File: config.mk
export PLATFORM = ihp-sg13g2
export DESIGN_NAME = trigger_burst_generator
export DESIGN_NICKNAME = d
export VERILOG_FILES = /design/src/rtl/trigger_burst_generator.sv
export SDC_FILE = /design/constraint.sdc
export NUM_CORES = 1
export LEC_CHECK = 0
export ABC_AREA = 1
export BUFFER_PORTS_ARGS = -buffer_cell sg13g2_buf_2
export CORE_ASPECT_RATIO = 1.2
export CORE_UTILIZATION = 44
export DETAILED_ROUTE_END_ITERATION = 12
export RECOVER_POWER = 25
export SYNTH_ARGS = -nofsm -noshare
export SYNTH_HDL_FRONTEND = slang
export SYNTH_SLANG_ARGS = --single-unit
File: constraint.sdc
create_clock -name clock -period 3.5 [get_ports clock]
set_input_delay 0.525 -clock clock [delete_from_list [all_inputs] [get_ports clock]]
set_output_delay 0.525 -clock clock [all_outputs]
set_load 0.02 [all_outputs]
File: src/rtl/trigger_burst_generator.sv
// Trigger burst generator: synchronises an asynchronous trigger level and
// detects its rising edge. Each accepted trigger starts a burst of evenly
// spaced one-cycle sample strobes. Triggers that arrive during a burst are
// queued in a saturating pending counter, with a sticky overflow flag for
// triggers lost while that counter is full.
module trigger_burst_generator #(
    parameter int SYNC_STAGES  = 2,
    parameter int LEN_WIDTH    = 8,
    parameter int PERIOD_WIDTH = 16,
    parameter int PEND_WIDTH   = 4
) (
    input  logic                    clock,
    input  logic                    reset,
    input  logic                    pulseIn,
    input  logic                    enable,
    input  logic [LEN_WIDTH-1:0]    burstLength,
    input  logic [PERIOD_WIDTH-1:0] period,
    input  logic                    clearOverflow,
    output logic                    sampleStrobe,
    output logic                    busy,
    output logic [PEND_WIDTH-1:0]   pending,
    output logic                    overflow,
    output logic [15:0]             triggerCount
);

    // A synchroniser needs at least two flops for metastability settling.
    localparam int SYNC_N = (SYNC_STAGES < 2) ? 2 : SYNC_STAGES;

    localparam logic [PERIOD_WIDTH-1:0] PERIOD_ONE = PERIOD_WIDTH'(1);
    localparam logic [LEN_WIDTH-1:0]    LEN_ONE    = LEN_WIDTH'(1);
    localparam logic [PEND_WIDTH-1:0]   PEND_ONE   = PEND_WIDTH'(1);

    typedef enum logic {IDLE, RUN} state_t;

    // Saturating increment of the pending-trigger queue depth.
    function automatic logic [PEND_WIDTH-1:0] sat_inc(input logic [PEND_WIDTH-1:0] v);
        return (&v) ? v : v + PEND_ONE;
    endfunction

    logic [SYNC_N-1:0] sync_p;
    logic [SYNC_N-1:0] vld_p;
    logic              prev_p;
    logic              armed;
    logic              trig;

    state_t                  state, state_n;
    logic [PERIOD_WIDTH-1:0] timer, timer_n;
    logic [PERIOD_WIDTH-1:0] period_eff, period_eff_n;
    logic [LEN_WIDTH-1:0]    remaining, remaining_n;
    logic [PEND_WIDTH-1:0]   pending_n;
    logic                    overflow_n;
    logic [15:0]             count_n;
    logic                    strobe_n;
    logic                    ovf_event;
    logic                    accept;
    logic                    last_tick;
    logic [PERIOD_WIDTH-1:0] period_ld;

    // Synchroniser chain, then registered edge detector.
    // vld_p marks when the last sync stage holds a genuine post-reset
    // sample. The detector only arms after it has seen that sample low,
    // so a level held high across reset release cannot fire a trigger.
    always_ff @(posedge clock or negedge reset) begin
        if (!reset) begin
            sync_p <= '0;
            vld_p  <= '0;
            prev_p <= 1'b0;
            armed  <= 1'b0;
            trig   <= 1'b0;
        end else begin
            sync_p <= {sync_p[SYNC_N-2:0], pulseIn};
            vld_p  <= {vld_p[SYNC_N-2:0], 1'b1};
            prev_p <= sync_p[SYNC_N-1];
            armed  <= armed | (vld_p[SYNC_N-1] & ~sync_p[SYNC_N-1]);
            trig   <= sync_p[SYNC_N-1] & ~prev_p & armed;
        end
    end

    assign accept    = trig & enable;
    assign period_ld = (period == '0) ? PERIOD_ONE : period;
    assign last_tick = (timer == period_eff - PERIOD_ONE);
    assign busy      = (state == RUN);

    // Next-state and datapath update for the burst sequencer.
    always_comb begin
        state_n      = state;
        timer_n      = timer;
        period_eff_n = period_eff;
        remaining_n  = remaining;
        pending_n    = pending;
        strobe_n     = 1'b0;
        ovf_event    = 1'b0;
        count_n      = accept ? triggerCount + 16'd1 : triggerCount;

        case (state)
            IDLE: begin
                // A zero-length burst only counts the trigger.
                if (accept && (burstLength != '0)) begin
                    state_n      = RUN;
                    remaining_n  = burstLength;
                    period_eff_n = period_ld;
                    timer_n      = '0;
                end
            end
            RUN: begin
                if (!enable) begin
                    state_n     = IDLE;
                    pending_n   = '0;
                    timer_n     = '0;
                    remaining_n = '0;
                end else if (last_tick) begin
                    strobe_n    = 1'b1;
                    timer_n     = '0;
                    remaining_n = remaining - LEN_ONE;
                    if (remaining == LEN_ONE) begin
                        if (accept || (pending != '0)) begin
                            // A trigger landing on the final strobe starts the
                            // next burst directly, so the queue depth is unchanged.
                            if (!accept) begin
                                pending_n = pending - PEND_ONE;
                            end
                            if (burstLength != '0) begin
                                remaining_n  = burstLength;
                                period_eff_n = period_ld;
                            end else begin
                                // Queued bursts of length zero have nothing to emit.
                                state_n   = IDLE;
                                pending_n = '0;
                            end
                        end else begin
                            state_n = IDLE;
                        end
                    end else if (accept) begin
                        ovf_event = &pending;
                        pending_n = sat_inc(pending);
                    end
                end else begin
                    timer_n = timer + PERIOD_ONE;
                    if (accept) begin
                        ovf_event = &pending;
                        pending_n = sat_inc(pending);
                    end
                end
            end
        endcase

        // A new overflow event takes priority over a simultaneous clear.
        overflow_n = ovf_event | (overflow & ~clearOverflow);
    end

    // State and datapath registers.
    always_ff @(posedge clock or negedge reset) begin
        if (!reset) begin
            state        <= IDLE;
            timer        <= '0;
            period_eff   <= PERIOD_ONE;
            remaining    <= '0;
            pending      <= '0;
            overflow     <= 1'b0;
            triggerCount <= '0;
            sampleStrobe <= 1'b0;
        end else begin
            state        <= state_n;
            timer        <= timer_n;
            period_eff   <= period_eff_n;
            remaining    <= remaining_n;
            pending      <= pending_n;
            overflow     <= overflow_n;
            triggerCount <= count_n;
            sampleStrobe <= strobe_n;
        end
    end

endmodule

File: ihp-sg13g2_excerpts/config.mk
# Excerpt of ihp-sg13g2/config.mk
# A value set with ?= is a default, which the design's own settings replace.
export DONT_USE_CELLS += \
sg13g2_lgcp_1 \
sg13g2_sighold \
sg13g2_slgcp_1 \
sg13g2_dfrbp_2
export MIN_ROUTING_LAYER    ?= Metal2
export MAX_ROUTING_LAYER    ?= Metal5
File: ihp-sg13g2_excerpts/tech.lef
# Excerpt of ihp-sg13g2/lef/sg13g2_tech.lef
LAYER Metal2
  TYPE ROUTING ;
  DIRECTION VERTICAL ;
  PITCH 0.48 ;
  WIDTH 0.20 ;
END Metal2
LAYER Metal3
  TYPE ROUTING ;
  DIRECTION HORIZONTAL ;
  PITCH 0.42 ;
  WIDTH 0.20 ;
END Metal3
LAYER Metal4
  TYPE ROUTING ;
  DIRECTION VERTICAL ;
  PITCH 0.48 ;
  WIDTH 0.20 ;
END Metal4
LAYER Metal5
  TYPE ROUTING ;
  DIRECTION HORIZONTAL ;
  PITCH 0.42 ;
  WIDTH 0.20 ;
END Metal5
# Excerpt of ihp-sg13g2/lef/sg13g2_stdcell.lef
SITE CoreSite
  CLASS CORE ;
  SIZE 0.48 BY 3.78 ;
END CoreSite
File: ihp-sg13g2_excerpts/setRC.tcl
# Excerpt of ihp-sg13g2/setRC.tcl
# Resistance in kohm and capacitance in pF, per um of wire. Final timing uses extracted values instead.
set_layer_rc -layer Metal2 -resistance 2.53519E-03 -capacitance 1.69121E-04
set_layer_rc -layer Metal3 -resistance 1.54329E-03 -capacitance 1.82832E-04
set_layer_rc -layer Metal4 -resistance 6.31424E-04 -capacitance 1.66454E-04
set_layer_rc -layer Metal5 -resistance 6.84051E-04 -capacitance 8.57431E-05
set_wire_rc -signal -resistance 2.07259E-03 -capacitance 1.73072E-04
set_wire_rc -clock -resistance 2.48603E-03 -capacitance 1.44812E-04
File: ihp-sg13g2_excerpts/cells.lib
/* An excerpt, not the whole library; the values are those that the flow read. Cells: for some kinds
   of gate, the type with the most total area after synthesis of the first run. Some cells of the
   worst setup path after synthesis of the first run are included. Some of that path's arcs have
   their delay table, in full. Of an arc's conditions, only those that set its delay on the path are
   kept. Further tables are examples, with their first few index points only. Everything else is
   left out. */
/* ihp-sg13g2/lib/sg13g2_stdcell_typ_1p20V_25C.lib */
library (sg13g2_stdcell_typ_1p20V_25C) {
  delay_model : table_lookup;
  capacitive_load_unit (1,pf);
  leakage_power_unit : "1pW";
  time_unit : "1ns";
  voltage_unit : "1V";
  input_threshold_pct_fall : 50;
  input_threshold_pct_rise : 50;
  nom_temperature : 25;
  nom_voltage : 1.2;
  output_threshold_pct_fall : 50;
  output_threshold_pct_rise : 50;
  slew_lower_threshold_pct_fall : 20;
  slew_lower_threshold_pct_rise : 20;
  slew_upper_threshold_pct_fall : 80;
  slew_upper_threshold_pct_rise : 80;
  operating_conditions (sg13g2_stdcell_typ_1p20V_25C) {
    process : 1;
    temperature : 25;
    voltage : 1.2;
  }
  power_lut_template (POWER_7x7ds1) {
    variable_1 : input_transition_time;
    variable_2 : total_output_net_capacitance;
  }
  lu_table_template (TIMING_DELAY_7x7ds1) {
    variable_1 : input_net_transition;
    variable_2 : total_output_net_capacitance;
  }
  power_lut_template (passive_POWER_7x1ds1) {
    variable_1 : input_transition_time;
  }
  cell (sg13g2_dfrbpq_1) {
    area : 48.9888;
    cell_leakage_power : 510.516;
    pin (Q) {
      direction : "output";
      function : "IQ";
    }
    pin (CLK) {
      direction : "input";
      capacitance : 0.00276968;
      rise_capacitance : 0.00296935;
      fall_capacitance : 0.00253673;
      internal_power () {
        rise_power (passive_POWER_7x1ds1) {
          index_1 ("0.0186, 0.0966, 0.174");
          values ( \
            "0.0110468, 0.0106605, 0.0106869" \
          );
        }
      }
    }
    pin (D) {
      direction : "input";
      capacitance : 0.00141962;
      rise_capacitance : 0.00140953;
      fall_capacitance : 0.00142972;
    }
    pin (RESET_B) {
      direction : "input";
      capacitance : 0.00508666;
      rise_capacitance : 0.00509659;
      fall_capacitance : 0.00507838;
    }
    ff (IQ,IQN) {
      clear : "RESET_B'";
      clocked_on : "CLK";
      next_state : "D";
    }
  }
  cell (sg13g2_nand2_1) {
    area : 7.2576;
    cell_leakage_power : 81.2456;
    pin (Y) {
      direction : "output";
      function : "!(A*B)";
      internal_power () {
        related_pin : "B";
        rise_power (POWER_7x7ds1) {
          index_1 ("0.0186, 0.0966, 0.174");
          index_2 ("0.001, 0.0234");
          values ( \
            "0.00191815, 0.00206323", \
            "0.00176814, 0.00192937", \
            "0.00188254, 0.00186873" \
          );
        }
      }
    }
    pin (A) {
      direction : "input";
      capacitance : 0.00288593;
      rise_capacitance : 0.00292764;
      fall_capacitance : 0.00284422;
    }
    pin (B) {
      direction : "input";
      capacitance : 0.00297812;
      rise_capacitance : 0.00309603;
      fall_capacitance : 0.0028602;
    }
  }
  cell (sg13g2_nand3_1) {
    area : 9.072;
    pin (Y) {
      direction : "output";
      function : "!(A*B*C)";
      timing () {
        related_pin : "A";
        timing_sense : negative_unate;
        timing_type : combinational;
        cell_fall (TIMING_DELAY_7x7ds1) {
          index_1 ("0.0186, 0.0966, 0.174, 0.3294, 0.6408, 1.263, 2.5074");
          index_2 ("0.001, 0.0234, 0.039, 0.0648, 0.108, 0.18, 0.3");
          values ( \
            "0.0439296, 0.180243, 0.273306, 0.426913, 0.684112, 1.11264, 1.82685", \
            "0.0694206, 0.217081, 0.310674, 0.464647, 0.722055, 1.15111, 1.86538", \
            "0.0856332, 0.252329, 0.347774, 0.502035, 0.759518, 1.18809, 1.90242", \
            "0.108146, 0.311207, 0.416124, 0.575859, 0.834069, 1.2623, 1.97746", \
            "0.140848, 0.401689, 0.527262, 0.708536, 0.98259, 1.41476, 2.12781", \
            "0.187646, 0.531913, 0.692326, 0.915855, 1.23504, 1.70455, 2.43509", \
            "0.254861, 0.712685, 0.926169, 1.21319, 1.61689, 2.17871, 2.99382" \
          );
        }
      }
    }
    pin (A) {
      direction : "input";
      capacitance : 0.00287977;
      rise_capacitance : 0.00291574;
      fall_capacitance : 0.0028438;
    }
    pin (B) {
      direction : "input";
      capacitance : 0.00300949;
      rise_capacitance : 0.00311491;
      fall_capacitance : 0.00290407;
    }
    pin (C) {
      direction : "input";
      capacitance : 0.00297917;
      rise_capacitance : 0.00310025;
      fall_capacitance : 0.00285809;
    }
  }
  cell (sg13g2_nor2_1) {
    area : 7.2576;
    cell_leakage_power : 82.9235;
    pin (Y) {
      direction : "output";
      function : "!(A+B)";
      timing () {
        related_pin : "B";
        timing_sense : negative_unate;
        timing_type : combinational;
        cell_rise (TIMING_DELAY_7x7ds1) {
          index_1 ("0.0186, 0.0966, 0.174, 0.3294, 0.6408, 1.263, 2.5074");
          index_2 ("0.001, 0.0234, 0.039, 0.0648, 0.108, 0.18, 0.3");
          values ( \
            "0.0354437, 0.167884, 0.257977, 0.406183, 0.654438, 1.06774, 1.75696", \
            "0.0583183, 0.203188, 0.293381, 0.442158, 0.690831, 1.10461, 1.79402", \
            "0.0706742, 0.236449, 0.327929, 0.476635, 0.725244, 1.14, 1.82824", \
            "0.0875366, 0.294866, 0.395804, 0.54924, 0.798443, 1.21217, 1.90141", \
            "0.110238, 0.382659, 0.507416, 0.682432, 0.944948, 1.36212, 2.05097", \
            "0.139966, 0.503209, 0.664244, 0.885028, 1.19355, 1.64636, 2.34522", \
            "0.178398, 0.659607, 0.878351, 1.16965, 1.5666, 2.11326, 2.89652" \
          );
        }
      }
    }
    pin (A) {
      direction : "input";
      capacitance : 0.00304068;
      rise_capacitance : 0.00301218;
      fall_capacitance : 0.00306918;
    }
    pin (B) {
      direction : "input";
      capacitance : 0.00291906;
      rise_capacitance : 0.00299277;
      fall_capacitance : 0.00284534;
    }
  }
  cell (sg13g2_xnor2_1) {
    area : 14.5152;
    cell_leakage_power : 194.767;
    pin (Y) {
      direction : "output";
      function : "!(A^B)";
      timing () {
        related_pin : "B";
        timing_sense : positive_unate;
        timing_type : combinational;
        when : "A";
        cell_fall (TIMING_DELAY_7x7ds1) {
          index_1 ("0.0186, 0.0966, 0.174, 0.3294, 0.6408, 1.263, 2.5074");
          index_2 ("0.001, 0.0234, 0.039, 0.0648, 0.108, 0.18, 0.3");
          values ( \
            "0.0719399, 0.16319, 0.226812, 0.332832, 0.510714, 0.807499, 1.30246", \
            "0.103958, 0.197621, 0.261463, 0.36738, 0.544958, 0.841922, 1.3369", \
            "0.124748, 0.219568, 0.283388, 0.389361, 0.566959, 0.863857, 1.35867", \
            "0.154555, 0.252014, 0.315671, 0.421833, 0.598694, 0.895938, 1.39053", \
            "0.19492, 0.296388, 0.360298, 0.466335, 0.643191, 0.939194, 1.43381", \
            "0.244924, 0.354675, 0.419307, 0.524735, 0.701758, 0.997893, 1.49123", \
            "0.304219, 0.432399, 0.497355, 0.60497, 0.782212, 1.07803, 1.5721" \
          );
        }
      }
    }
    pin (A) {
      direction : "input";
      capacitance : 0.00562179;
      rise_capacitance : 0.00565498;
      fall_capacitance : 0.0055886;
    }
    pin (B) {
      direction : "input";
      capacitance : 0.00508831;
      rise_capacitance : 0.00510961;
      fall_capacitance : 0.00506701;
    }
  }
}
**After elaboration in Yosys (flattened, before gate mapping)**

Cells that the tools add are included.
Widths: inputs -> output; s select.

- Bitwise gates (word level): 11
- Equality and inequality tests: 11
- Reduce and logical (&&, ||, !) cells: 9
- Muxes and demuxes: 42
- Add/sub/neg operators: 6

Operators with widths:

| kind | number |
|---|---|
| $mux 16 | 10 |
| $pmux 16 s2 | 2 |
| $mux 8 | 6 |
| $add 16x1->16 const B | 2 |
| $mux 4 | 8 |
| $eq 16x16->1 | 1 |
| $logic_not 16->1 | 1 |
| $pmux 8 s2 | 1 |
| $sub 16x1->16 const B | 1 |
| $mux 1 | 14 |
| $eq 8x1->1 const B | 1 |
| $ne 2x1->1 const B | 4 |
| $reduce_bool 8->1 | 1 |
| $sub 8x1->8 const B | 1 |
| $reduce_and 6->1 | 1 |
| $and 1x1->1 | 5 |
| $ne 5x5->1 const B | 1 |
| $add 4x1->4 const B | 1 |
| $ne 2x2->1 const B | 2 |
| $ne 4x3->1 const B | 1 |
| $not 1->1 | 4 |
| $reduce_and 4->1 | 1 |
| $reduce_bool 4->1 | 1 |
| $sub 4x1->4 const B | 1 |
| 7 further kinds | 8 |

- Bits in registers: 70
- Input bits: 29
- Logic and storage cells: 92

**Logic depth before layout (Yosys ltp)**

Gate-level depths: netlist of the first run.

- Depth after elaboration: 8
- Depth in mapped cells: 23
- Depth with buffers taken out: 22

**Worst setup path before layout of the first run**

Ideal clock, no wire load.

- Path kind: in2reg
- Start: input enable
- End: register triggerCount[15]
- Stages on the path: 16
- Setup slack: 1,341 ps
- Data arrival time: 2,035 ps
- Library setup time: 124 ps
- Required time: 3,376 ps
- Cells stage by stage: nand2_2 nor2_1 nand3_1 nor2b_1 nand2_1 nor2b_1 nand2_1 nor2b_1 nand2_1 nor2b_1 nand2_1 nor2b_1 nand2_1 nor2b_1 nand2_1 xnor2_1

RTL lines:

| item | RTL line | source |
|---|---|---|
| from (decl) | 15 | `input logic enable,` |
| to (signal assigned) | 169 | `triggerCount <= count_n;` |
| to (decl) | 23 | `output logic [15:0] triggerCount` |

**Worst setup path after layout of the first run**

- Start: register period_eff[0]
- End: register period_eff[10]

- Word-level cells in the longest chain between the ends: 4

RTL lines:

| item | RTL line | source |
|---|---|---|
| from (decl) | 48 | `logic [PERIOD_WIDTH-1:0] period_eff, period_eff_n;` |
| from (signal assigned) | 165 | `period_eff <= period_eff_n;` |
| $sub 16x1->16 | 81 | `assign last_tick = (timer == period_eff - PERIOD_ONE);` |
| $eq 16x16->1 | 81 |  |
| $ne 2x1->1 (no source line) | - |  |
| $reduce_and 6->1 (no source line) | - |  |

Every way passes these cells.
A chain may end at the register's enable or synchronous reset.

**Use of the excerpt's cells after synthesis of the first run**

Cells by type:

| library cell | number | total area (µm²) |
|---|---|---|
| dfrbpq_1 | 70 | 3,429.2 |
| nand2_1 | 112 | 812.9 |
| xnor2_1 | 27 | 391.9 |
| nand3_1 | 36 | 326.6 |
| nor2_1 | 40 | 290.3 |
| other types (23) | 172 | 1,585.5 |
| total | 457 | 6,836.4 |

**Slew, load and delay along the worst setup path after synthesis of the first run**

Ideal clock, no wire load.

- Path kind: in2reg
- Input arrival: 0.5250 ns

Arc by arc:

| library cell | arc | edges | input transition (ns) | fanout | load capacitance (pF) | arc delay (ns) | arrival at the output (ns) |
|---|---|---|---|---|---|---|---|
| nand2_2 | A to Y | rise to fall | 0.0000 | 8 | 0.0257 | 0.0744 | 0.5994 |
| nor2_1 | B to Y | fall to rise | 0.0870 | 3 | 0.0111 | 0.1202 | 0.7197 |
| nand3_1 | A to Y | rise to fall | 0.1175 | 3 | 0.0102 | 0.1362 | 0.8559 |
| nor2b_1 | A to Y | fall to rise | 0.1193 | 2 | 0.0081 | 0.1101 | 0.9660 |
| nand2_1 | A to Y | rise to fall | 0.1006 | 2 | 0.0079 | 0.0888 | 1.0548 |
| nor2b_1 | A to Y | fall to rise | 0.0697 | 2 | 0.0081 | 0.0953 | 1.1500 |
| nand2_1 | A to Y | rise to fall | 0.0929 | 2 | 0.0079 | 0.0864 | 1.2364 |
| nor2b_1 | A to Y | fall to rise | 0.0684 | 2 | 0.0081 | 0.0948 | 1.3312 |
| nand2_1 | A to Y | rise to fall | 0.0927 | 2 | 0.0079 | 0.0863 | 1.4175 |
| nor2b_1 | A to Y | fall to rise | 0.0683 | 2 | 0.0081 | 0.0948 | 1.5123 |
| nand2_1 | A to Y | rise to fall | 0.0927 | 2 | 0.0079 | 0.0863 | 1.5986 |
| nor2b_1 | A to Y | fall to rise | 0.0683 | 2 | 0.0081 | 0.0948 | 1.6934 |
| nand2_1 | A to Y | rise to fall | 0.0927 | 2 | 0.0079 | 0.0863 | 1.7797 |
| nor2b_1 | A to Y | fall to rise | 0.0683 | 2 | 0.0081 | 0.0948 | 1.8745 |
| nand2_1 | A to Y | rise to fall | 0.0927 | 1 | 0.0051 | 0.0721 | 1.9466 |
| xnor2_1 | B to Y | fall to fall | 0.0540 | 1 | 0.0014 | 0.0882 | 2.0349 |

- Data arrival time: 2.0349 ns
- Required time: 3.3757 ns
- Setup slack: 1.3408 ns

==> results of run 1 <==
-- registers in the layout, summed over array words and instances (netlist names) --
register and count:
armed 1, busy 1, overflow 1, pending 4, period_eff 16, prev_p 1
remaining 8, sampleStrobe 1, sync_p 2, timer 16, trig 1, triggerCount 16
vld_p 2
-- area by class of cell --
| type | instances | share of cell area (%) |
|---|---|---|
| Inverter | 47 | 3.30 |
| Sequential cell | 70 | 43.9 |
| Clock buffer | 17 | 5.01 |
| Timing Repair Buffer | 71 | 7.73 |
| Tie cell | 1 | 0.0928 |
| Multi-Input combinational cell | 333 | 39.3 |
| Clock inverter | 10 | 0.696 |
-- per-stage QoR --
stage / power [mW] / instance area, sq um
finish: 2.63 / 7820
global route: 2.78 / 7820
CTS: 2.65 / 7830
detailed placement: 2.07 / 7380
global placement: 2.05 / 7380
floorplan: 1.89 / 6840
-- cell usage in the layout, fill, tap and decap left out --
master	n
xor2_1	12
a21oi_1	17
nor3_2	4
buf_1	22
nor4_1	5
buf_4	1
and2_1	4
buf_8	16
nand3_1	36
inv_1	56
nor2_1	40
xnor2_1	27
nand4_1	6
nand2_2	12
nor2b_1	9
o21ai_1	15
dfrbpq_1	70
nor3_1	12
a22oi_1	8
or4_1	1
nand2_1	113
buf_2	49
nor4_2	1
tiehi	1
a21o_1	1
nor2_2	2
nand3b_1	2
inv_2	1
nand2b_1	6
-- worst paths after layout --
path / start / to / slack [ps] / cells after the start
setup / recovery: period_eff[0] / period_eff[10] / 1030 / 16
hold / removal: vld_p[0] / vld_p[1] / 190 / 0
setup reg to reg: period_eff[0] / period_eff[10] / 1030 / 16
hold reg to reg: vld_p[0] / vld_p[1] / 190 / 0
max in group asynchronous: reset / timer[4] / 2260 / 4
min in group asynchronous: reset / sync_p[1] / 410 / 1
-- power groups by stage --
stage | Clock (mW) | Combinational, mW | Sequential, mW
finish | 0.578 | 0.594 | 1.46
CTS | 0.592 | 0.599 | 1.46
floorplan | 0 | 0.445 | 1.45
global placement | 0 | 0.585 | 1.46
global route | 0.625 | 0.679 | 1.48
detailed placement | 0 | 0.595 | 1.47
-- metal layers --
layer	GRT usage, %	part of all wire (%)
Metal5	0	0
Metal4	0.0905	1.1
Metal3	9.38	39
Metal2	17.2	60
-- cells in the mapped netlist --
master	number	area [sq um]
dfrbpq_1	70	3430
buf_1	2	14.5
nand2_2	13	142
nor3_2	4	65.3
nand3b_1	2	25.4
nand3_1	36	327
nand2b_1	6	54.4
nor4_2	1	21.8
a21o_1	1	12.7
a21oi_1	17	154
nor2_2	2	21.8
nor2b_1	9	81.6
or4_1	1	14.5
xor2_1	12	174
inv_2	1	7.26
and2_1	4	36.3
o21ai_1	15	136
nand2_1	112	813
nor4_1	5	54.4
xnor2_1	27	392
buf_2	3	27.2
nor3_1	12	109
nor2_1	40	290
buf_8	1	23.6
tiehi	1	7.26
nand4_1	6	65.3
a22oi_1	8	86.8
inv_1	46	250
-- kinds of logic after synthesis --
logic type                Yosys count
DFF                                70
other                               1
xor gates and xnor gates           39
AOI/OAI and AO/OA                  41
buffers and inverters              53
and+or+nand+nor                   253
-- critical path: cells and delay by family (launching register included) --
family | cells | cell delay (ps)
buf+inv | 3 | 340
simple gates | 13 | 1770
flops | 1 | 240
==> impl_results.md, run 1 <==
* Status: complete, but fails checks
* Failing checks: max-fanout violations
* Number of global-route vias before repair at 3,164
* Fill cell count at 914
* Crit path arrival time at 2680 ps
* Worst Path Required at 3710 ps
* Largest net degree at the start of global routing at 17
* IO Port Bufs at 51
* Setup CP Type: reg -> reg
* Pre-CTS setup slack at 887 ps
* Setup TNS at 0 ps
* Multi-input logic area at 3070 sq um
* Max VDD drop at 4.54 mV
* Hold buffer count at CTS at 0
* Die height at 172 um
* Worst-skew pair later-pin latency at 330 ps
* Fin crit share at 70.5%
* Final Non-Filler Cells at 549
* Int Pwr at 1.93 mW
* Post-synthesis xor/xnor area fraction at 8.28%
* Setup ws final at 1030 ps
* N_taps at 0
* Crit-path cells: inv_2, nor3_2, nand4_1, nor3_2, nand4_1, nor3_2, nand3_1, nand3_1, nand3_1, nor2_2, nand4_1, nand2_2, buf_1, buf_1, nand3_1, nand2_1
* Initial antenna violation count at 0
* Worst Tran Pin Value at 267 ps
* Share of total power in the clock network at 22.0%
* Top Ports at 52
* Net Sw Power at 0.702 mW
* DP Wirelength at 9020 um
* Final #Nets at 570
* Initial Utilization at 45.6%
* Sequential fraction of the synthesis area at 50.2%
* Max incr delay on CP at 240 ps
* Max-Cap Viols at 0
* First-pass GRT wire length at 19,000 um
* CTS tree: built
* Tot GR Track Use at 6.44%
* Final core occ at 52.2%
* Gr ovfl total at 0
* Final setup fails at 0
* PD cells at 336 nW/um^2
* Routed length on Metal3 at 4400 um
* Critical path's slowest cell: dfrbpq_1
* DR WL/cell at 20.8 um
* Hold Crit Class: reg -> reg
* Logic gate share of total power at 22.6%
* Post-Syn Area at 6840 sq um
* Flop pwr share at 55.4%
* Metal4 WL at 131 um
* Hold slack at 195 ps
* CP endpoint kind: flop
* Final Max Tran Viols at 0
* Total Wirelength at 11,400 um
* Achievable Freq at 405 MHz
* Drt pass-1 iters at 4
* Final critical-path required period at 2470 ps
* Lkg Pwr at 475 nW
* Unique masters post-synth at 28
* Final Skew at 4.12 ps
* Die Area at 25,500 sq um
* Syn nets at 486
* Ant diodes at 0
* Final ANT Viol Nets at 0
* Synth-to-Final Area Change at 14.4%
* Count of state elements after synthesis at 70
* DRC at 0
* CTS max path bufs at 2
* Slew headroom at 89.4%
* FF+latch area at 3430 sq um
* Core area at 15,000 sq um
* DR vias at 3,050
* Post-synthesis mux area share at 0%
* Clock root cell: buf_4
* Die X at 149 um
* Syn avg cell area at 15.0 sq um
* Largest family of logic cells by synthesized area: simple AND/OR/NAND/NOR gates
* Cells after synthesis at 457
* RSZ-0062 raised after global routing: no
* Number of H-tree levels at 4
* Synthesis warning total at 1
* Crit-path most repeated cell: nand3_1
* Sw frac at 26.7%
* Post-CTS sizing at 0
* Vias per std cell at 5.56
* GP Congestion at 0.466
* Complex-gate fraction of the synthesized area at 5.70%
* Share of layout cells above drive strength 1 at 15.7%
* WL Metal2 at 6890 um
* Placed cell count at 522
* Max-fanout violation count at 1
* Clock transition at the registers of the reported paths at 30 ps
* Crit-path max FO at 8
* Row cnt at 35
* Final hold violations at 0
* Num CTS Buffers at 17
* Simple-gate share of the synthesized area at 31.0%
* Initial DRC count at 130
* Startpoint types: flop
* Setup Buffers After CTS at 0
* CTS Sinks at 70
Note: power is estimated with default switching activity, not from simulation.
==> run 2: changes to the inputs <==
--- a/config.mk
+++ b/config.mk
@@ -5,7 +5,7 @@
 export SDC_FILE = /design/constraint.sdc
 export NUM_CORES = 1
 export LEC_CHECK = 0
-export ABC_AREA = 1
+export ABC_AREA = 0
 export BUFFER_PORTS_ARGS = -buffer_cell sg13g2_buf_2
 export CORE_ASPECT_RATIO = 1.2
 export CORE_UTILIZATION = 44
==> constraint.sdc (replaced) <==
create_clock -name clock -period 2.51 [get_ports clock]
set_input_delay 0.3765 -clock clock [delete_from_list [all_inputs] [get_ports clock]]
set_output_delay 0.3765 -clock clock [all_outputs]
set_load 0.02 [all_outputs]
==> run 2 against run 1 <==
- the flow still finishes with violations (max-fanout violations)
- synthesized area is 4.5% higher
- die area is 3.5% higher
- count of clock-buffer cells in the layout stayed put
- sequential power is 36% higher
- critical path depth is 5 lower
- critical path type unchanged
- largest cell class unchanged
- largest power group unchanged
- highest routed layer unchanged
==> impl_results.md, run 2 <==
* Status: complete, but fails checks (unchanged)
* Failing checks: max-fanout violations (unchanged)
* Synthesis warning total at 1 (unchanged)
* Hold slack at 130 ps (was 195 ps)
* WL Metal2 at 6710 um (was 6890 um)
* Top-area cell type share of the netlist area at 48.0% (was 50.2%)
* Min-delay src: pulseIn (was vld_p[0])
* Final hold violations at 0 (unchanged)
* Count of state elements after synthesis at 70 (unchanged)
* Syn nets at 456 (was 486)
* Final #Nets at 529 (was 570)
* Max-Cap Viols at 0 (unchanged)
* Drt pass-1 iters at 4 (unchanged)
* Crit path arrival time at 2520 ps (was 2680 ps)
* Ant diodes at 0 (unchanged)
* CTS max path bufs at 2 (unchanged)
* Fill cell count at 908 (was 914)
* Row cnt at 36 (was 35)
* Hold Crit Class: in -> reg (was reg -> reg)
* Complex-gate fraction of the synthesized area at 11.6% (was 5.70%)
* Vias per std cell at 6.25 (was 5.56)
* Initial DRC count at 251 (was 130)
* Crit-path max FO at 8 (unchanged)
* FF+latch area at 3430 sq um (unchanged)
* Unique masters post-synth at 35 (was 28)
* Post-Syn Area at 7140 sq um (was 6840 sq um)
* Post-synth top area cell: dfrbpq_1 (unchanged)
* Most common cell after layout, fill and taps aside: dfrbpq_1 (was nand2_1)
* Worst Tran Pin Value at 301 ps (was 267 ps)
* Cell with the most instances after synthesis: dfrbpq_1 (was nand2_1)
* Largest registers: period_eff x16, timer x16, triggerCount x16 (unchanged)
* First-pass GRT wire length at 20,500 um (was 19,000 um)
* Die Area at 26,400 sq um (was 25,500 sq um)
* Number of global-route vias before repair at 3,402 (was 3,164)
* GP Congestion at 0.481 (was 0.466)
* Setup ws final at 199 ps (was 1030 ps)
* Reg2reg setup slack at 200 ps (was 1030 ps)
* Post-synthesis xor/xnor area fraction at 7.11% (was 8.28%)
* Simple-gate share of the synthesized area at 21.8% (was 31.0%)
* Setup CP Type: reg -> reg (unchanged)
* Final setup fails at 0 (unchanged)
* Die X at 151 um (was 149 um)
* Gr ovfl total at 0 (unchanged)
* Number of H-tree levels at 4 (unchanged)
* DRC at 0 (unchanged)
* Die height at 175 um (was 172 um)
* Final Skew at 5.17 ps (was 4.12 ps)
* Clock root cell: buf_4 (unchanged)
* Pre-CTS setup slack at 223 ps (was 887 ps)
* Initial Utilization at 45.4% (was 45.6%)
* Hold buffer count at CTS at 0 (unchanged)
* Multi-input logic area at 3260 sq um (was 3070 sq um)
* CTS Sinks at 70 (unchanged)
* Startpoint types: flop (unchanged)
* Core area at 15,700 sq um (was 15,000 sq um)
* Worst-skew pair later-pin latency at 330 ps (about the same)
* Num CTS Buffers at 17 (unchanged)
* Fin crit share at 92.1% (was 70.5%)
* Ys flop type: dfrbpq_1 (unchanged)
* Final Max Tran Viols at 0 (unchanged)
* Max VDD drop at 6.84 mV (was 4.54 mV)
* Clock transition at the registers of the reported paths at 30 ps (about the same)
* Syn avg cell area at 16.7 sq um (was 15.0 sq um)
* Metal4 WL at 246 um (was 131 um)
* Total Wirelength at 12,100 um (was 11,400 um)
* PD cells at 441 nW/um^2 (was 336 nW/um^2)
* IO Port Bufs at 51 (unchanged)
* Critical R2R Launch: period_eff[0] (unchanged)
* Reg-to-Reg End: period_eff[1] (was period_eff[10])
* Final ANT Viol Nets at 0 (unchanged)
* CP endpoint kind: flop (unchanged)
* Crit path to: period_eff[1] (was period_eff[10])
* Tot GR Track Use at 6.65% (was 6.44%)
* Most frequent cells in the layout: 70 x dfrbpq_1, 50 x buf_2, 36 x inv_1, 36 x o21ai_1, 32 x buf_1 (was 113 x nand2_1, 70 x dfrbpq_1, 56 x inv_1)
* Top Ports at 52 (unchanged)
* Setup Buffers After CTS at 0 (unchanged)
* Share of layout cells above drive strength 1 at 14.4% (was 15.7%)
* DP Wirelength at 9420 um (was 9020 um)
* Lkg Pwr at 525 nW (was 475 nW)
* Largest family of logic cells by synthesized area: simple AND/OR/NAND/NOR gates (unchanged)
* CP Launch Point: period_eff[0] (unchanged)
* Slew headroom at 88.0% (was 89.4%)
* Max-fanout violation count at 1 (unchanged)
* Setup TNS at 0 ps (unchanged)
* Sequential fraction of the synthesis area at 48.0% (was 50.2%)
* Dominant cells by area after synthesis: dfrbpq_1 48%, mux2_1 5.1%, xnor2_1 4.9%, o21ai_1 4.6%, nand3_1 3.2% (was dfrbpq_1 50%, nand2_1 12%, xnor2_1 5.7%, nand3_1 4.8%, nor2_1 4.2%)
* CTS tree: built (unchanged)
* Largest net degree at the start of global routing at 17 (unchanged)
* RSZ-0062 raised after global routing: no (unchanged)
* Post-synth top cells: 70 x dfrbpq_1, 36 x o21ai_1, 26 x inv_1 (was 112 x nand2_1, 70 x dfrbpq_1, 46 x inv_1)
* Final critical-path required period at 2310 ps (was 2470 ps)
* Worst-case reg-to-reg path depth at 11 (was 16)
* Post-synthesis mux area share at 5.08% (was 0%)
* Synth-to-Final Area Change at 11.6% (was 14.4%)
* N_taps at 0 (unchanged)
* Post-CTS sizing at 0 (unchanged)
* Worst Path Required at 2720 ps (was 3710 ps)
* Routed length on Metal3 at 5150 um (was 4400 um)
* DR WL/cell at 23.8 um (was 20.8 um)
* Cells after synthesis at 427 (was 457)
* Achievable Freq at 433 MHz (was 405 MHz)
* Initial antenna violation count at 0 (unchanged)
* DR vias at 3,174 (was 3,050)
-- run 2: stage by stage --
step | total power [mW] | area, sq um | std cells | util [%]
final | 3.51 | 7970 | 508 | 50.6
after global routing | 3.70 | 7970 | 508 | 50.6
after CTS | 3.53 | 7970 | 508 | 50.6
after detailed placement | 2.71 | 7530 | 481 | 47.8
after global placement | 2.70 | 7530 | 481 | 47.8
after floorplan | 2.52 | 7140 | 427 | -
-- run 2: cell type report --
class	count	area share, %
Tie cell	1	0.0911
Clock inverter	10	0.683
Clock buffer	17	4.92
Multi-Input combinational cell	302	40.9
Timing Repair Buffer	82	8.60
Inverter	26	1.78
Sequential cell	70	43.0
-- run 2: how the worst min path moves through the flow --
stage | endpoint | slack [ps] | cells past startpoint
6_report | sync_p[0] | 130 | 1
5_1_grt | sync_p[0] | 90 | 1
4_1_cts | sync_p[0] | 110 | 1
3_5_place_dp | vld_p[1] | 190 | 0
3_3_place_gp | sync_p[1] | 180 | 0
2_1_floorplan | sync_p[1] | 180 | 0
-- run 2: layer usage --
layer	share of wire, %	global-route usage (%)	vias to the layer above
Metal3	43	10.0	46
Metal4	2.0	0	0
Metal1	-	-	1708
Metal2	55	17.5	1420
Metal5	0	0	-
-- run 2: where the power goes --
part           switching, mW  internal, mW
Sequential             0.173          1.82
Clock                  0.318         0.492
Combinational          0.392         0.316
-- run 2: kinds of logic after synthesis --
kind of cell,count (synthesis)
xor gates and xnor gates,35
and+or+nand+nor,166
AOI/OAI and AO/OA,81
muxes,20
other,1
DFF,70
buffers and inverters,54
-- run 2: critical path, stage by stage (launching register included) --
cell and delay (ps):
dfrbpq_1 210, nor2b_1 270, buf_1 150, nand3_1 170
nor3_1 160, nor4_1 70, a221oi_1 190, nand3_1 160
or3_1 180, a21oi_2 180, buf_1 230, mux2_1 200
==> run 3: changes to the inputs <==
--- a/config.mk
+++ b/config.mk
@@ -8,6 +8,7 @@
 export ABC_AREA = 0
 export BUFFER_PORTS_ARGS = -buffer_cell sg13g2_buf_2
 export CORE_ASPECT_RATIO = 1.2
+export CORE_MARGIN = 20
 export CORE_UTILIZATION = 44
 export DETAILED_ROUTE_END_ITERATION = 12
 export RECOVER_POWER = 25
==> run 3 against run 2 <==
- the flow still finishes with violations (max-fanout violations)
- non-clock buffer count stayed put
- final cell count stayed put
- critical path depth did not move
- die area up 6.3%
- maximum frequency increased by 2.5%
- global-route usage is 0.23 points lower
- wire length is 4.0% higher
- core utilization did not move
- critical path type unchanged
- clock power shrank 2%
- cell area unchanged
- combinational power is essentially flat
- register-to-register slack improved by 60 ps
==> impl_results.md, run 3 (synthesis results as in run 2) <==
* Crit path arrival time at 2470 ps (was 2520 ps)
* Largest registers: period_eff x16, timer x16, triggerCount x16 (unchanged)
* Int Pwr at 2.63 mW (about the same)
* Startpoint types: flop (unchanged)
* Share of layout cells above drive strength 1 at 14.4% (unchanged)
* Setup CP Type: reg -> reg (unchanged)
* CP endpoint kind: flop (unchanged)
* Final Non-Filler Cells at 508 (unchanged)
* Final core occ at 50.6% (unchanged)
* Slew headroom at 87.2% (was 88.0%)
* Die height at 180 um (was 175 um)
* Worst Tran Pin Value at 322 ps (was 301 ps)
* Most common cell after layout, fill and taps aside: dfrbpq_1 (unchanged)
* Fill cell count at 917 (was 908)
* Reg-to-Reg End: period_eff[13] (was period_eff[1])
* Hold slack at 133 ps (was 130 ps)
* Gr ovfl total at 0 (unchanged)
* Achievable Freq at 443 MHz (was 433 MHz)
* Crit path to: period_eff[13] (was period_eff[1])
* CTS max path bufs at 2 (unchanged)
* Number of global-route vias before repair at 3,282 (was 3,402)
* Final Skew at 6.42 ps (was 5.17 ps)
* Worst-case reg-to-reg path depth at 11 (unchanged)
* Share of total power in the clock network at 22.7% (was 23.1%)
* Post-CTS sizing at 0 (unchanged)
* Flop pwr share at 57.0% (was 56.8%)
* Top Ports at 52 (unchanged)
* Clock root cell: buf_4 (unchanged)
* Multi-input logic area at 3260 sq um (unchanged)
* Most frequent cells in the layout: 70 x dfrbpq_1, 50 x buf_2, 36 x inv_1, 36 x o21ai_1, 32 x buf_1 (unchanged)
* PD cells at 439 nW/um^2 (was 441 nW/um^2)
* FF+latch area at 3430 sq um (unchanged)
* N_taps at 0 (unchanged)
* Crit-path max FO at 8 (unchanged)
* Total Wirelength at 12,600 um (was 12,100 um)
* Hold Crit Class: in -> reg (unchanged)
* Tot GR Track Use at 6.41% (was 6.65%)
* GP Congestion at 0.486 (was 0.481)
* Initial Utilization at 45.4% (unchanged)
* DR WL/cell at 24.8 um (was 23.8 um)
* Max VDD drop at 5.98 mV (was 6.84 mV)
* Number of H-tree levels at 4 (unchanged)
* Lkg Pwr at 523 nW (was 525 nW)
* Metal4 WL at 187 um (was 246 um)
* Routed length on Metal3 at 5300 um (was 5150 um)
* Largest net degree at the start of global routing at 17 (unchanged)
* Critical R2R Launch: period_eff[0] (unchanged)
* CTS Sinks at 70 (unchanged)
* Worst-skew pair later-pin latency at 330 ps (about the same)
* Vias per std cell at 6.23 (was 6.25)
* CTS tree: built (unchanged)
* Logic gate share of total power at 20.2% (about the same)
* Final ANT Viol Nets at 0 (unchanged)
* Placed cell count at 481 (unchanged)
* Final hold violations at 0 (unchanged)
* Final critical-path required period at 2260 ps (was 2310 ps)
* Hold buffer count at CTS at 0 (unchanged)
* Max-fanout violation count at 1 (unchanged)
* Core area at 15,700 sq um (unchanged)
* Initial antenna violation count at 0 (unchanged)
* CP Launch Point: period_eff[0] (unchanged)
* Pre-CTS setup slack at 256 ps (was 223 ps)
* Final setup fails at 0 (unchanged)
* DRC at 0 (unchanged)
* RSZ-0062 raised after global routing: no (unchanged)
* Setup Buffers After CTS at 0 (unchanged)
* Num CTS Buffers at 17 (unchanged)
* DP Wirelength at 9860 um (was 9420 um)
* First-pass GRT wire length at 20,400 um (was 20,500 um)
* Sw frac at 24.9% (was 25.1%)
* Row cnt at 36 (unchanged)
* Clock transition at the registers of the reported paths at 30 ps (about the same)
* Die Area at 28,100 sq um (was 26,400 sq um)
* Setup ws final at 255 ps (was 199 ps)
* Final #Nets at 529 (unchanged)
* Die X at 156 um (was 151 um)
* Ant diodes at 0 (unchanged)
* Setup TNS at 0 ps (unchanged)
* Final Max Tran Viols at 0 (unchanged)
* Reg2reg setup slack at 250 ps (was 200 ps)
* Drt pass-1 iters at 4 (unchanged)
* WL Metal2 at 7110 um (was 6710 um)
* Net Sw Power at 0.871 mW (was 0.882 mW)
* DR vias at 3,165 (was 3,174)
* Failing checks: max-fanout violations (unchanged)
* Initial DRC count at 155 (was 251)
* Max-Cap Viols at 0 (unchanged)
* IO Port Bufs at 51 (unchanged)
* Status: complete, but fails checks (unchanged)
* Worst Path Required at 2730 ps (was 2720 ps)
* Synth-to-Final Area Change at 11.6% (unchanged)
* Fin crit share at 89.9% (was 92.1%)
run 3: cell counts in the layout (fill, tap and decap cells not counted):
Identical to the previous run, type by type.
run 3: power groups by stage:
stage               Clock (mW)  Combinational, mW  Sequential (mW)
finish                   0.796              0.708             2.00
global route             0.861              0.787             2.03
CTS                      0.817              0.708             2.00
global placement             0              0.689             2.01
detailed placement           0              0.705             2.01
floorplan                    0              0.554             1.96
run 3: layout make-up:
type / instances / share of cell area [%]
tie: 1 / 0.0911
clock buffer: 17 / 4.92
sequential: 70 / 43.0
clock inverter: 10 / 0.683
timing repair buffer: 82 / 8.60
multi-input combinational: 302 / 40.9
inverter: 26 / 1.78
run 3: worst max-delay path: stages (launching register included):
cell	delay, ps
dfrbpq_1	200
nor2b_1	260
buf_1	150
a21oi_1	90
nor4_1	160
o21ai_1	90
a221oi_1	280
nand3_1	160
or3_1	190
a21oi_2	120
buf_1	230
mux2_1	210
run 3: per-layer routing:
metal | track usage [%] | vias up | part of all wire (%)
Metal5 | 0 | - | 0.032
Metal4 | 0 | 2 | 1.5
Metal3 | 9.60 | 42 | 42
Metal2 | 17.0 | 1411 | 56
Metal1 | - | 1710 | -
run 3: worst min path at each step:
stage | from | to | slack (ps) | depth (start not counted)
floorplan | sync_p[0] | sync_p[1] | 180 | 0
global placement | sync_p[0] | sync_p[1] | 180 | 0
detailed placement | sync_p[0] | sync_p[1] | 180 | 0
CTS | pulseIn | sync_p[0] | 120 | 1
global route | pulseIn | sync_p[0] | 100 | 1
finish | pulseIn | sync_p[0] | 130 | 1
run 3: per-stage QoR:
stage | power, mW | instance area [sq um]
finish | 3.50 | 7970
global route | 3.68 | 7970
CTS | 3.53 | 7980
detailed placement | 2.72 | 7530
global placement | 2.70 | 7530
floorplan | 2.52 | 7140
